===== src/rtl/seq_mac_if.sv =====
// Operand/result handshake bundle for seq_mac: start with a, b, c in; busy, done, result, ovf out.
interface seq_mac_if #(
  parameter int unsigned WIDTH = 8
);
  logic                 start;
  logic [WIDTH-1:0]     a;
  logic [WIDTH-1:0]     b;
  logic [2*WIDTH-1:0]   c;
  logic                 busy;
  logic                 done;
  logic [2*WIDTH-1:0]   result;
  logic                 ovf;

  modport master (
    output start, a, b, c,
    input  busy, done, result, ovf
  );

  modport slave (
    input  start, a, b, c,
    output busy, done, result, ovf
  );
endinterface


===== src/rtl/seq_mac.sv =====
// Shift-add multiply-accumulate: result = a*b + c, one multiplier bit per clock.
// Optional SEQ_MAC_EARLY_EXIT_EN ends the run once no multiplier 1-bits remain.
module seq_mac #(
  parameter int unsigned WIDTH = 8
) (
  input  logic      clk,
  input  logic      rst,
  seq_mac_if.slave  bus
);
  localparam int unsigned AW = 2 * WIDTH;
  localparam int unsigned CW = $clog2(WIDTH + 1);

  typedef enum logic {IDLE, RUN} state_e;

  state_e             state_q, state_d;
  logic [AW:0]        acc_q, acc_d;
  logic [AW-1:0]      mcand_q, mcand_d;
  logic [WIDTH-1:0]   mplier_q, mplier_d;
  logic [CW-1:0]      cnt_q, cnt_d;
  logic               sticky_q, sticky_d;
  logic               done_q, done_d;
  logic [AW-1:0]      result_q, result_d;
  logic               ovf_q, ovf_d;

  logic               add_en;
  logic [AW:0]        sum;
  logic [AW:0]        acc_step;
  logic               sticky_step;
  logic [WIDTH-1:0]   mplier_shift;
  logic               last;

  always_comb begin
    state_d  = state_q;
    acc_d    = acc_q;
    mcand_d  = mcand_q;
    mplier_d = mplier_q;
    cnt_d    = cnt_q;
    sticky_d = sticky_q;
    done_d   = 1'b0;
    result_d = result_q;
    ovf_d    = ovf_q;

    add_en       = mplier_q[0];
    sum          = {1'b0, acc_q[AW-1:0]} + {1'b0, mcand_q};
    acc_step     = add_en ? sum : acc_q;
    sticky_step  = sticky_q | (add_en & sum[AW]);
    mplier_shift = mplier_q >> 1;
    last         = (cnt_q == CW'(WIDTH - 1));
`ifdef SEQ_MAC_EARLY_EXIT_EN
    last         = last | (mplier_shift == '0);
`endif

    unique case (state_q)
      IDLE: begin
        if (bus.start) begin
          acc_d    = {1'b0, bus.c};
          mcand_d  = AW'(bus.a);
          mplier_d = bus.b;
          cnt_d    = '0;
          sticky_d = 1'b0;
          state_d  = RUN;
        end
      end
      RUN: begin
        acc_d    = acc_step;
        mcand_d  = mcand_q << 1;
        mplier_d = mplier_shift;
        cnt_d    = cnt_q + CW'(1);
        sticky_d = sticky_step;
        // The final add lands in result directly, so done needs no extra cycle.
        if (last) begin
          result_d = acc_step[AW-1:0];
          ovf_d    = sticky_step | acc_step[AW];
          done_d   = 1'b1;
          state_d  = IDLE;
        end
      end
      default: state_d = IDLE;
    endcase
  end

  always_ff @(posedge clk) begin
    if (rst) begin
      state_q  <= IDLE;
      acc_q    <= '0;
      mcand_q  <= '0;
      mplier_q <= '0;
      cnt_q    <= '0;
      sticky_q <= 1'b0;
      done_q   <= 1'b0;
      result_q <= '0;
      ovf_q    <= 1'b0;
    end else begin
      state_q  <= state_d;
      acc_q    <= acc_d;
      mcand_q  <= mcand_d;
      mplier_q <= mplier_d;
      cnt_q    <= cnt_d;
      sticky_q <= sticky_d;
      done_q   <= done_d;
      result_q <= result_d;
      ovf_q    <= ovf_d;
    end
  end

  assign bus.busy   = (state_q == RUN);
  assign bus.done   = done_q;
  assign bus.result = result_q;
  assign bus.ovf    = ovf_q;
endmodule


===== src/flat_wrapper.sv =====
// flat-port wrapper written by rule: the top's interface ports become plain ports
module seq_mac_flat 
#(
  parameter int unsigned WIDTH = 8
)
  (clk, rst, bus_start, bus_a, bus_b, bus_c, bus_busy, bus_done, bus_result, bus_ovf);
  seq_mac_if #(.WIDTH(WIDTH)) bus_i ();
  input  logic clk;
  input  logic rst;
  input wire logic [$bits(bus_i.start)-1:0] bus_start;
  input wire logic [$bits(bus_i.a)-1:0] bus_a;
  input wire logic [$bits(bus_i.b)-1:0] bus_b;
  input wire logic [$bits(bus_i.c)-1:0] bus_c;
  output wire logic [$bits(bus_i.busy)-1:0] bus_busy;
  output wire logic [$bits(bus_i.done)-1:0] bus_done;
  output wire logic [$bits(bus_i.result)-1:0] bus_result;
  output wire logic [$bits(bus_i.ovf)-1:0] bus_ovf;
  assign bus_i.start = bus_start;
  assign bus_i.a = bus_a;
  assign bus_i.b = bus_b;
  assign bus_i.c = bus_c;
  assign bus_busy = bus_i.busy;
  assign bus_done = bus_i.done;
  assign bus_result = bus_i.result;
  assign bus_ovf = bus_i.ovf;
  seq_mac #(.WIDTH(WIDTH)) u_core (.clk(clk), .rst(rst), .bus(bus_i));
endmodule

===== config.mk =====
export PLATFORM = asap7
export DESIGN_NAME = seq_mac_flat
export DESIGN_NICKNAME = d
export VERILOG_FILES = /design/src/rtl/seq_mac_if.sv /design/src/rtl/seq_mac.sv /design/src/flat_wrapper.sv
export SDC_FILE = /design/constraint.sdc
export NUM_CORES = 1
export LEC_CHECK = 0
export BUFFER_PORTS_ARGS = -buffer_cell BUFx2_ASAP7_75t_R
export CORE_MARGIN = 1.2
export CORE_UTILIZATION = 40
export CORNER = BC
export DETAILED_ROUTE_END_ITERATION = 7
export SLEW_MARGIN = 20
export SYNTH_ARGS = -nofsm -noshare
export SYNTH_HDL_FRONTEND = slang
export SYNTH_SLANG_ARGS = --single-unit

===== constraint.sdc =====
# times in ps, capacitances in fF
create_clock -name clk -period 390 [get_ports clk]
set_input_delay 78 -clock clk [delete_from_list [all_inputs] [get_ports clk]]
set_output_delay 78 -clock clk [all_outputs]
set_load 5 [all_outputs]

# Word level (Yosys, flattened, before mapping)
# Cells that the tools add are included.
# word_totals
in_bits,35
memories,0
wordCells,34
out_inout_bits,19
mem_bits_ro,0
ramBits,0
regBits,65
latchBits,0
# op_classes
n_mux,15
shifts,0
addsub,2
bitwise_logic,4
n_eq_ne,2
magnitude_cmp,0
mul,0
div,0
reduce_logical,2
# op_table
op,count
17-bit two-way mux,2
17-bit one-hot mux with 2 select lines,1
16-bit one-hot mux with 2 select lines,1
16-bit by 16-bit adder with 17-bit output,1
16-bit two-way mux,1
8-bit one-hot mux with 2 select lines,1
8-bit two-way mux,1
4-bit one-hot mux with 2 select lines,1
4-bit by 1-bit adder with 4-bit output (second input constant),1
4-bit by 3-bit == test with 1-bit output (second input constant),1
1-bit two-way mux,4
4-bit two-way mux,1
1-bit one-hot mux with 2 select lines,2
2-bit inequality test (second input constant),1
1-bit OR,2
2-bit AND reduction,1
2-bit OR reduction,1
1-bit AND,1
1-bit inverter,1

# Depth between registers and ports, before layout
# Gate-level depths: netlist of the first run.
# logic_depth
word_depth,4
mapped_depth,9
mapped_depth_nobuf,9

# Worst setup path before layout of the first run
# OpenSTA, ideal clock, no wires.
# synth_path
kind,reg-to-reg
start,register u_core.mcand_q[0]
end,register u_core.acc_q[8]
setup_time_ps,10.1
slack_ps,138.6
synth_period_minus_slack_ps,251.4
path_buffers,0
path_stages_with_launch,10
t_required_ps,379.9
t_arrival_ps,241.3
cell_sequence,DFFHQNx1 NOR2x1 FAx1 MAJx2 MAJx2 OR3x1 AND2x2 XNOR2x2 OR4x1 OA211x2
# synth_between
elab_chain_len,3
# synth_lines
item,line,source
start: declaration,seq_mac.sv:17,"logic [AW-1:0] mcand_q, mcand_d;"
start signal: assignment,seq_mac.sv:96,mcand_q <= mcand_d;
16-bit by 16-bit adder with 17-bit output,seq_mac.sv:44,"sum = {1'b0, acc_q[AW-1:0]} + {1'b0, mcand_q};"
17-bit two-way mux,seq_mac.sv:45,acc_step = add_en ? sum : acc_q;
17-bit one-hot mux with 2 select lines,seq_mac.sv:53,unique case (state_q)
end signal: assignment,seq_mac.sv:85,acc_q <= '0;
end signal: assignment,seq_mac.sv:95,acc_q <= acc_d;
end: declaration,seq_mac.sv:16,"logic [AW:0] acc_q, acc_d;"
# Every way passes these cells.
# A chain may end at the register's enable or synchronous reset.

# Final worst setup path of the first run
# Ends and elaborated chain as after synthesis.

==> results of run 1 <==
==> how the worst min path moves through the flow <==
stage / from / end / slack (ps) / depth (start not counted)
final: u_core.mplier_q[6] / u_core.mplier_q[5] / 40 / 1
after global routing: u_core.mplier_q[6] / u_core.mplier_q[5] / 42 / 1
after CTS: u_core.mplier_q[6] / u_core.mplier_q[5] / 41 / 1
after detailed placement: u_core.mplier_q[4] / u_core.mplier_q[3] / 41 / 1
after global placement: u_core.mplier_q[3] / u_core.mplier_q[2] / 40 / 1
after floorplan: u_core.mplier_q[1] / u_core.mplier_q[0] / 39 / 1
==> synthesized netlist by cell type, drive strengths merged <==
library cell / instances
DFFHQN: 65
NAND2: 49
BUF: 46
INV: 45
NOR2: 36
OA211: 36
OR3: 33
OA21: 31
AOI211: 23
AND2: 22
OR2: 21
AO21: 19
XOR2: 17
AND3: 13
MAJ: 11
AO32: 10
XNOR2: 10
AND4: 7
AO221: 7
OAI21: 7
OR4: 7
AOI21: 6
OAI22: 3
AO211: 2
NAND3: 2
AND5: 1
FA: 1
NOR3: 1
OA222: 1
OR5: 1
==> power by group <==
part	internal, W	switching [W]
Combinational	0.0000612	0.0000608
Clock	0.000168	0.0000975
Sequential	0.000265	0.0000230
Total	0.000494	0.000181
==> cells by family after synthesis <==
group	count (synthesis)
AOI/OAI and AO/OA	145
xor gates and xnor gates	27
adders and majority gates	12
buffers and inverters	91
DFF	65
and+or+nand+nor	193
==> registers in the layout (all words and copies together), names as in the netlist <==
register and cells:
u_core.bus.done 1, u_core.mplier_q 8, u_core.bus.result 16, u_core.bus.ovf 1, u_core.sticky_q 1, u_core.acc_q 17
u_core.cnt_q 4, u_core.bus.busy 1, u_core.mcand_q 16
==> metrics by stage <==
step                      worst slack (ps)  hold slack, ps  total power (W)  utilization, %  cell area (sq um)
after CTS                              128            41.0         0.000678            44.4               72.1
after global routing                   118            42.1         0.000692            44.4               72.1
after global placement                93.9            40.3         0.000417            42.8               69.5
after detailed placement              89.9            40.8         0.000418            42.8               69.5
after floorplan                        139            39.3         0.000406               -               66.4
final                                  127            40.5         0.000675            44.4               72.1
==> worst max-delay path: stages, from the launching register on <==
cell      delay, ps
DFFHQNx1         53
NOR2x1           18
FAx1             26
MAJx2            23
MAJx2            21
OR3x1            16
AND2x2           21
XNOR2x2          29
OR4x1            27
OA211x2          27
==> metal layers <==
layer | wire length (um) | vias up
M7 | 0 | -
M6 | 0 | 0
M5 | 53 | 0
M4 | 88 | 45
M3 | 702 | 212
M2 | 548 | 2589
M1 | - | 1901
==> layout make-up <==
cell class / instances / area, sq um
Inverter: 45 / 2.00
Tap cell: 94 / 2.74
Sequential cell: 65 / 19.0
Multi-Input combinational cell: 377 / 41.3
Fill cell: 849 / 90.3
Timing Repair Buffer: 61 / 4.56
Clock buffer: 15 / 2.45
Clock inverter: 1 / 0.0729
==> results.md, run 1 <==
* Post-synthesis area per instance at roughly 0.12 sq um
* DR WL/cell at about 2.1 um
* RSZ-0062 raised after global routing: false
* Period utilisation layout at 67.4%
* YS warnings at 1
* Post-CTS Hold Fix Bufs at 0
* Clock Tree Buf Depth at 2
* Most frequent cells in the layout: DFFHQNx1, BUFx2, NAND2x1
* Static Leak at ~46 nW
* R2R cell count at 9
* Synthesized area at roughly 66 sq um
* Post-synthesis register bit count at 65
* Ranking of synthesized cells by area: DFFHQNx1, NAND2x1, OA211x2
* Clock buffer count from CTS at 9
* Grt M4 use at under 10%
* Compound-gate portion of the synthesized area at roughly 27%
* Std cell rows at 47
* CTS tree: built
* Via count at around 4.7k
* GR M2 Demand/Resource at between 10% and 20%
* Post-synth top area cell: DFFHQNx1
* Data required, critical path at 436 ps
* GRT Util Overall at 7.35%
* Data arrival, critical path at 309 ps
* Synth top area share at between 20% and 30%
* Sequential share of the synthesized area at around 29%
* Chip Height at 15.3 um
* Nets at 595
* Period minus WS final at 263 ps
* CTS resizes at 0
* # clock sinks at 65
* Overflow after GRT at 0
* Vias in the first global route at between 4k and 5k
* Dpl hpwl at 1.02 mm
* R2R Path Start: u_core.mcand_q[0]
* Die width at ~15 um
* Largest net degree at the start of global routing at 52
* Setup_tns at 0 ps
* Min-Delay Path Class: reg2reg
* Simple-gate area share of the yosys netlist at between 20% and 30%
* Setup crit start: u_core.mcand_q[0]
* Die area at about 230 sq um
* Antenna viol nets, final at 0
* Crit path to: u_core.acc_q[8]
* R2R Setup Slk at about 130 ps
* Power Dens Cells at between 9000 and 10000 mW/mm^2
* Drt pass-1 iters at 4
* Worst-path fanout max at 5
* DR vias/cell at between 7 and 8
* Commonest non-fill, non-tap cell in the layout: DFFHQNx1
* CTS root buffer: BUFx4
* Crit path capture type: flop
* Iteration-0 DRC Markers at 75
* Syn Nets at 569
* Reg clk slew, reported paths at 17 ps
* Final Wtd Congestion at around 0.56
* Adder and majority gate portion of the synthesized area at under 10%
* Synth-to-Final Area Change at 8.59%
* Largest family of logic cells by synthesized area: compound AO/OA/AOI/OAI gates
* Setup CP Type: reg2reg
* Top Usage Layer GRT: M2
* Reg2reg end: u_core.acc_q[8]
* Clock Skew at a little under 3 ps
* I/O Pins at 54
* Worst-case vdd ir drop at roughly 3.2 mV
* Starting density of the core at between 40% and 50%
* M3 Track Usage GR at ~15%
* Cells after Synth at around 530
* Setup Buffers After CTS at 0
* Core Area at 162 sq um
* H-tree levels at 3
* Ant. Diodes at 0
* Global-route wire length before repair at roughly 2.2 mm
* Netlist cell types at 38
* Hold Vio Cnt, Final at 0
* Startpoint Class: flop
* Non-Filler Instances at 658
* XOR/XNOR share of the synthesized area at roughly 6.5%
* Number of I/O port buffers at between 50 and 60
* Status: completed
* Setup violations, final at 0
* Max Cap Viol at 0
* Post-route DRC at 0
* Total Wirelength at 1.39 mm
* Slew Viols, Final at 0
* Least-Margin Pin Slew at about 140 ps
* Max Fclk at 3800 MHz
* Cells after DPL at about 640
* Share of layout cells above drive strength 1 at about two fifths
* Slew headroom at a little under three fifths
* Clk Latency, worst-skew pair at around 47 ps
Note: power is estimated with default switching activity, not from simulation.
==> run 2: changes to the inputs <==
--- a/config.mk
+++ b/config.mk
@@ -5,6 +5,7 @@
 export SDC_FILE = /design/constraint.sdc
 export NUM_CORES = 1
 export LEC_CHECK = 0
+export ABC_AREA = 1
 export BUFFER_PORTS_ARGS = -buffer_cell BUFx2_ASAP7_75t_R
 export CORE_MARGIN = 1.2
 export CORE_UTILIZATION = 40
==> constraint.sdc (replaced) <==
# times in ps, capacitances in fF
create_clock -name clk -period 210 [get_ports clk]
set_input_delay 42 -clock clk [delete_from_list [all_inputs] [get_ports clk]]
set_output_delay 42 -clock clk [all_outputs]
set_load 5 [all_outputs]
==> run 2 against run 1 <==
- the flow now finishes with violations (negative setup slack)
- sequential share of layout area is 1.8 points lower
- count of clock-buffer cells in the layout is 1 lower
- critical path depth is 1 higher
- largest cell class unchanged
- critical path type unchanged
- worst hold slack worse by 32 ps
==> results.md, run 2 <==
* Starting density of the core at 40.7% (-0.18 points)
* Ant. Diodes at 0 (unchanged)
* Reg clk slew, reported paths at 18 ps (about the same)
* CTS root buffer: BUFx4
* Vias in the first global route at 4750 (+4.1%)
* Crit-path slowest cell: DFFHQNx1
* Failing checks: negative setup slack
* Share of layout cells above drive strength 1 at 36.5% (-5.0 points)
* Synthesized area at 66.1 sq um (-0.44%)
* Nets at 681 (+14%)
* Power Dens Cells at 15000 mW/mm^2 (+60%)
* Wl on M2 at 612 um (+12%)
* Switching power at 0.000339 W (+87%)
* Period utilisation layout at 101% (+34 points)
* Hold Slack at 8.08 ps (-32.4 ps)
* Critical path's largest stage delay at 42 ps (-10 ps)
* Setup violations, final at 7 (+7)
* Clk network pwr share at 35.7% (-3.6 points)
* I/O Pins at 54 (unchanged)
* Final Wtd Congestion at 0.567 (+1.1%)
* R2R Setup Slk at -3 ps (-130 ps)
* Hold_sp: bus_b[7]
* Synth top area share at 28.7% (+0.13 points)
* Via count at 4860 (+2.4%)
* Largest net degree at the start of global routing at 37 (-29%)
* Syn Nets at 590 (+3.7%)
* Max Fclk at 4700 MHz (+24%)
* Setup CP Type: reg2reg
* GRT Util Overall at 7.90% (+0.55 points)
* Ranking of synthesized cells by area: DFFHQNx1, OAI21x1, AOI21x1
* Adder and majority gate portion of the synthesized area at 0.508% (-2.0 points)
* Crit path capture type: flop
* Compound-gate portion of the synthesized area at 32.3% (+5.4 points)
* Overflow after GRT at 0 (unchanged)
* # clock sinks at 65 (unchanged)
* Min-Delay Path Class: in2reg
* Least-Margin Pin Slew at 73.5 ps (-67.0 ps)
* Comb power frac at 21.0% (+2.9 points)
* Most common cell in the netlist: INVx1
* Clk Latency, worst-skew pair at 48 ps (about the same)
* Commonest non-fill, non-tap cell in the layout: INVx1
* Dpl hpwl at 1.11 mm (+8.9%)
* CTS tree: built
* Global-route wire length before repair at 2.32 mm (+5.5%)
* Post-route DRC at 0 (unchanged)
* End of the worst hold path: u_core.mplier_q[7]
* H-tree levels at 3 (unchanged)
* Netlist cell types at 37 (-2.6%)
* Data required, critical path at 250 ps (-186 ps)
* DR vias/cell at 6.53 (-9.5%)
* Cells after Synth at 554 (+3.9%)
* Commonest cells post-synth: INVx1, DFFHQNx1, NOR2x1
* Worst-path fanout max at 3 (-2)
* Hold Vio Cnt, Final at 0 (unchanged)
* Reg power frac at 43.4% (+0.8 points)
* Chip Height at 15.3 um (-0.19%)
* Internal power at 0.000827 W (+67%)
* Max Cap Viol at 0 (unchanged)
* # fillers at 883 (+4.0%)
* Drt pass-1 iters at 3 (-1)
* Die area at 233 sq um (-0.38%)
* Reg2reg end: u_core.acc_q[4]
* Iteration-0 DRC Markers at 52 (-31%)
* R2R cell count at 10 (+1)
* CP most frequent cell: AO21x1
* Clock Skew at 3.50 ps (+0.581 ps)
* Synth-to-Final Area Change at 17.9%
* Overall power at 0.00117 W (+73%)
* Post-synthesis register bit count at 65 (unchanged)
* Worst-path cell chain: NOR2x1 -> FAx1 -> INVx1 -> NAND3x2 -> NAND2x2 -> BUFx6f -> XOR2x2 -> AO21x1 -> AO21x1 -> AND2x2
* Post-synth top area cell: DFFHQNx1
* Sequential share of the synthesized area at 28.7% (+0.13 points)
* Final worst setup slack at -2.83 ps (-130 ps)
* Most frequent cells in the layout: INVx1, DFFHQNx1, BUFx2
* RSZ-0062 raised after global routing: true
* Hold Path Stages at 2 (+1)
* Clock Tree Buf Depth at 2 (unchanged)
* Asr flop ratio synth at 0% (unchanged)
* Largest register FFs at 17 (unchanged)
* DR WL/cell at 1.96 um (-7.5%)
* YS warnings at 1 (unchanged)
* Worst-case vdd ir drop at 5.46 mV (+73%)
* M4 wire len at 72 um (-18%)
* Static Leak at 51.2 nW (+11%)
* Net Sw Frac at 29.1% (+2.2 points)
* Die width at 15.3 um (-0.19%)
* R2R Path Start: u_core.mcand_q[0]
* Total Wirelength at 1.46 mm (+4.6%)
* Status: finished with violations
* Wire length on M3 at 722 um (+2.8%)
* Final core utilization at 48.0% (+3.6 points)
* Ys flop type: DFFHQNx1
* Simple-gate area share of the yosys netlist at 22.2% (-4.2 points)
* Data arrival, critical path at 253 ps (-56 ps)
* Slew Viols, Final at 0 (unchanged)
* Post-CTS Hold Fix Bufs at 0 (unchanged)
* Period minus WS final at 213 ps (-50.0 ps)
* XOR/XNOR share of the synthesized area at 5.52% (-1.0 points)
* Slew headroom at 77.0% (+21 points)
* Number of I/O port buffers at 53 (unchanged)
* Core Area at 162 sq um (unchanged)
* Reg with most FFs: u_core.acc_q
* Largest family of logic cells by synthesized area: compound AO/OA/AOI/OAI gates
* Antenna viol nets, final at 0 (unchanged)
* Clock buffer count from CTS at 9 (unchanged)
* Std cell rows at 47 (unchanged)
* Post-synthesis area per instance at 0.119 sq um (-4.2%)
* Startpoint Class: flop
## run 2: what timing repair did
item	CTS	global route
pin swaps	1	26
setup buffers	0	9
setup endpoints to repair	6	22
resized for setup	1	14
## run 2: routing by layer
| layer | part of all wire [%] | up-vias | track usage, % |
|---|---|---|---|
| M6 | 0 | 0 | 0 |
| M7 | 0 | - | 0 |
| M2 | 42 | 2664 | 17.9 |
| M5 | 3.3 | 0 | 2.53 |
| M3 | 50 | 186 | 16.2 |
| M1 | - | 1957 | - |
| M4 | 4.9 | 53 | 1.61 |
## run 2: how the worst max path moves through the flow
stage | from | to | cells after the start
floorplan | u_core.acc_q[0] | u_core.acc_q[8] | 11
global placement | u_core.mcand_q[5] | u_core.acc_q[11] | 10
detailed placement | u_core.mcand_q[5] | u_core.acc_q[11] | 10
CTS | u_core.acc_q[0] | u_core.acc_q[8] | 11
global route | u_core.mcand_q[0] | u_core.bus.result[8] | 11
finish | u_core.mcand_q[0] | u_core.acc_q[4] | 10
## run 2: through the flow
step	worst slack (ps)	cell area [sq um]	setup TNS, ps	cells
floorplan	-1.01	66.1	-1.93	554
global placement	-3.38	74.5	-6.68	719
detailed placement	-5.75	74.5	-22.0	719
CTS	-1.94	76.5	-2.31	735
global route	-10.4	77.9	-128	744
finish	-2.83	77.9	-10.0	744
## run 2: logic make-up (layout without fill, tap and decap cells)
family	Yosys count	after routing
fa+ha+maj	2	2
simple gates	149	149
flops	65	65
buf+inv	135	231
xor+xnor	22	22
compound gates	181	181
## run 2: layout make-up
cell class / instances / area, sq um / share of cell area [%]
multi-input combinational: 354 / 40.2 / 51.6
sequential: 65 / 19.1 / 24.5
timing repair buffer: 105 / 8.81 / 11.3
inverter: 110 / 5.03 / 6.46
tap: 94 / 2.74 / 3.52
clock buffer: 14 / 1.85 / 2.38
clock inverter: 2 / 0.190 / 0.243
## run 2: critical path: cells and delay by family (launching register included)
| family | cells | cell delay [ps] |
|---|---|---|
| adder cells (fa/ha/maj) | 1 | 17 |
| XOR/XNOR | 1 | 22 |
| AND/OR/NAND/NOR | 4 | 62 |
| buffers and inverters | 2 | 33 |
| AO/OA/AOI/OAI | 2 | 28 |
| flip-flops | 1 | 42 |
## run 2: power groups by stage
stage / clock network, W / registers (W) / logic (W)
after floorplan: 0 / 0.000522 / 0.000182
after global placement: 0 / 0.000521 / 0.000235
after detailed placement: 0 / 0.000521 / 0.000236
after CTS: 0.000418 / 0.000505 / 0.000236
after global routing: 0.000435 / 0.000506 / 0.000255
final: 0.000416 / 0.000505 / 0.000244
==> run 3: changes to the inputs <==
--- a/config.mk
+++ b/config.mk
@@ -10,7 +10,9 @@
 export CORE_MARGIN = 1.2
 export CORE_UTILIZATION = 40
 export CORNER = BC
+export CTS_CLUSTER_DIAMETER = 5
 export DETAILED_ROUTE_END_ITERATION = 7
+export PLACE_DENSITY = 0.65
 export SLEW_MARGIN = 20
 export SYNTH_ARGS = -nofsm -noshare
 export SYNTH_HDL_FRONTEND = slang
==> run 3 against run 2 <==
- the flow now finishes without violations
- cell area about the same
- global-route usage down 0.23 points
- count of clock-buffer cells in the layout down 1
- maximum frequency is 2.0% higher
- combinational power is essentially flat
- clock skew fell by 0.51 ps
- sequential power about the same
- sequential share of layout area grew 0.098 points
- critical path depth rose by 1
- total power down 0.74%
- critical path type unchanged
==> results.md, run 3 (synthesis gave the netlist of run 2 again) <==
* Chip Height at 15.3 um (unchanged)
* Reg with most FFs: u_core.acc_q
* Period minus WS final at 209 ps (-4.13 ps)
* Internal power at 0.000821 W (-0.68%)
* Post-route DRC at 0 (unchanged)
* # fillers at 836 (-5.3%)
* Std cell rows at 47 (unchanged)
* Commonest non-fill, non-tap cell in the layout: INVx1
* Net Sw Frac at 29.0% (-0.041 points)
* Hold_sp: bus_b[7]
* Largest register FFs at 17 (unchanged)
* Share of layout cells above drive strength 1 at 37.8% (+1.3 points)
* Period utilisation layout at 99.4% (-2.0 points)
* Clk Latency, worst-skew pair at 48 ps (about the same)
* Synth-to-Final Area Change at 17.8% (about the same)
* Least-Margin Pin Slew at 79.9 ps (+6.46 ps)
* Worst Path Buf+Inv at 1 (-1)
* Overall power at 0.00116 W (-0.74%)
* Non-Filler Instances at 743 (-0.13%)
* Reg area at 19.1 sq um (+0.31%)
* Cells after DPL at 714 (-0.70%)
* GRT Util Overall at 7.67% (-0.23 points)
* Wire length on M3 at 713 um (-1.2%)
* Clock Skew at 3.00 ps (-0.506 ps)
* Clock Tree Buf Depth at 2 (unchanged)
* Setup violations, final at 0 (-7)
* Via count at 4794 (-1.4%)
* Hold Path Stages at 2 (unchanged)
* Pre-CTS setup slack at -2.09 ps (+3.66 ps)
* Overflow after GRT at 0 (unchanged)
* Slew headroom at 75.0% (-2.0 points)
* Clock buffer count from CTS at 9 (unchanged)
* Max Fclk at 4790 MHz (+2.0%)
* DR WL/cell at 1.90 um (-2.7%)
* Die width at 15.3 um (unchanged)
* Worst-case vdd ir drop at 5.08 mV (-6.9%)
* Crit path capture type: flop
* End of the worst hold path: u_core.mplier_q[7]
* Data arrival, critical path at 246 ps (-7 ps)
* Starting density of the core at 40.7% (unchanged)
* Power Dens Cells at 14900 mW/mm^2 (-0.65%)
* Hold Vio Cnt, Final at 0 (unchanged)
* Max Cap Viol at 0 (unchanged)
* Reg power frac at 43.8% (+0.4 points)
* Comb power frac at 21.0% (about the same)
* Worst-path cell chain: NOR2x1 -> FAx1 -> INVx1 -> NAND3x2 -> NAND2x2 -> NAND2x2 -> NAND2x2 -> XOR2x1 -> NOR2x1 -> OAI21x1 -> OAI21x1
* Post-CTS Hold Fix Bufs at 0 (unchanged)
* M4 wire len at 108 um (+50%)
* DR vias/cell at 6.45 (-1.2%)
* Dpl cell area at 74.0 sq um (-0.67%)
* CTS tree: built
* Total Wirelength at 1.42 mm (-2.8%)
* Static Leak at 51.4 nW (+0.24%)
* Drt pass-1 iters at 3 (unchanged)
* Switching power at 0.000336 W (-0.88%)
* Final Wtd Congestion at 0.573 (+1.0%)
* Wl on M2 at 544 um (-11%)
* Iteration-0 DRC Markers at 81 (+56%)
* Status: completed
* Setup CP Type: reg2reg
* Reg2reg end: u_core.bus.result[8]
* R2R Path Start: u_core.acc_q[0]
* RSZ-0062 raised after global routing: true
* I/O Pins at 54 (unchanged)
* Nets at 680 (-0.15%)
* Cell family with most CP delay: simple AND/OR/NAND/NOR gates
* Startpoint Class: flop
* Worst-path fanout max at 3 (unchanged)
* Data required, critical path at 247 ps (-3 ps)
* CP most frequent cell: NAND2x2
* Final worst setup slack at 1.30 ps (+4.13 ps)
* Area of the multi-input gates at 40.3 sq um (+0.14%)
* Largest net degree at the start of global routing at 37 (unchanged)
* Crit-path slowest cell: DFFHQNx2
* Slew Viols, Final at 0 (unchanged)
* Min-Delay Path Class: in2reg
* Ant. Diodes at 0 (unchanged)
* R2R Setup Slk at 1 ps (+4 ps)
* # clock sinks at 65 (unchanged)
* Final Cell Area at 77.8 sq um (about the same)
* Global-route wire length before repair at 2.25 mm (-2.8%)
* Clk network pwr share at 35.2% (-0.5 points)
* Vias in the first global route at 4655 (-2.0%)
* H-tree levels at 3 (unchanged)
* Die area at 233 sq um (unchanged)
* Most frequent cells in the layout: INVx1, BUFx2, DFFHQNx1
* Core Area at 162 sq um (unchanged)
* Reg clk slew, reported paths at 18 ps (about the same)
* Antenna viol nets, final at 0 (unchanged)
* R2R cell count at 11 (+1)
* Critical path's largest stage delay at 44 ps (+2 ps)
* CTS root buffer: BUFx4
* Number of I/O port buffers at 53 (unchanged)
* Setup_tns at 0 ps (+10.0 ps)
* Dpl hpwl at 1.09 mm (-2.2%)
-- run 3: cell count changes in the layout (fill, tap and decap cells not counted), moves of 3 or more --
cell / previous run / this run
DFFHQNx2: 7 / 11
DFFHQNx1: 58 / 54
INVx1: 96 / 93
INVx2: 13 / 16
-- run 3: per-layer routing --
metal	track usage (%)	part of all wire, %
M3	15.7	50
M4	2.04	7.6
M2	16.9	38
M5	2.45	3.3
M6	0	0
M7	0	0
-- run 3: worst max path at each step --
stage          slack, ps              start                     to  cells after the start
4_1_cts              0.8    u_core.acc_q[0]       u_core.acc_q[14]                     10
6_report               1    u_core.acc_q[0]   u_core.bus.result[8]                     11
2_1_floorplan         -1    u_core.acc_q[0]        u_core.acc_q[8]                     11
5_1_grt               -7  u_core.mcand_q[0]       u_core.acc_q[14]                     10
3_5_place_dp          -2    u_core.acc_q[8]  u_core.bus.result[15]                     10
3_3_place_gp          -2    u_core.acc_q[0]  u_core.bus.result[14]                     11
-- run 3: cell type report --
class / count / area share (%)
Multi-Input combinational cell: 354 / 51.8
Timing Repair Buffer: 104 / 11.1
Clock inverter: 3 / 0.281
Clock buffer: 13 / 2.29
Sequential cell: 65 / 24.6
Inverter: 110 / 6.52
Tap cell: 94 / 3.52
-- run 3: repair_timing --
item | CTS | global route
endpoints found under the setup margin | 11 | 24
pin swaps | 0 | 29
setup buffers | 0 | 13
resized for setup | 7 | 17
-- run 3: power by group through the flow --
| stage | Combinational [W] | Clock, W | Sequential (W) |
|---|---|---|---|
| after CTS | 0.000231 | 0.000411 | 0.000506 |
| after detailed placement | 0.000230 | 0 | 0.000522 |
| after global routing | 0.000254 | 0.000425 | 0.000507 |
| final | 0.000243 | 0.000408 | 0.000506 |
| after global placement | 0.000229 | 0 | 0.000522 |
| after floorplan | 0.000182 | 0 | 0.000522 |
-- run 3: metrics by stage --
stage                     hold WS, ps  utilization [%]
final                            7.14             47.9
after global routing             4.14             47.9
after CTS                        5.61             46.9
after detailed placement         35.1             45.6
after global placement           35.1             45.6
after floorplan                  34.0                -
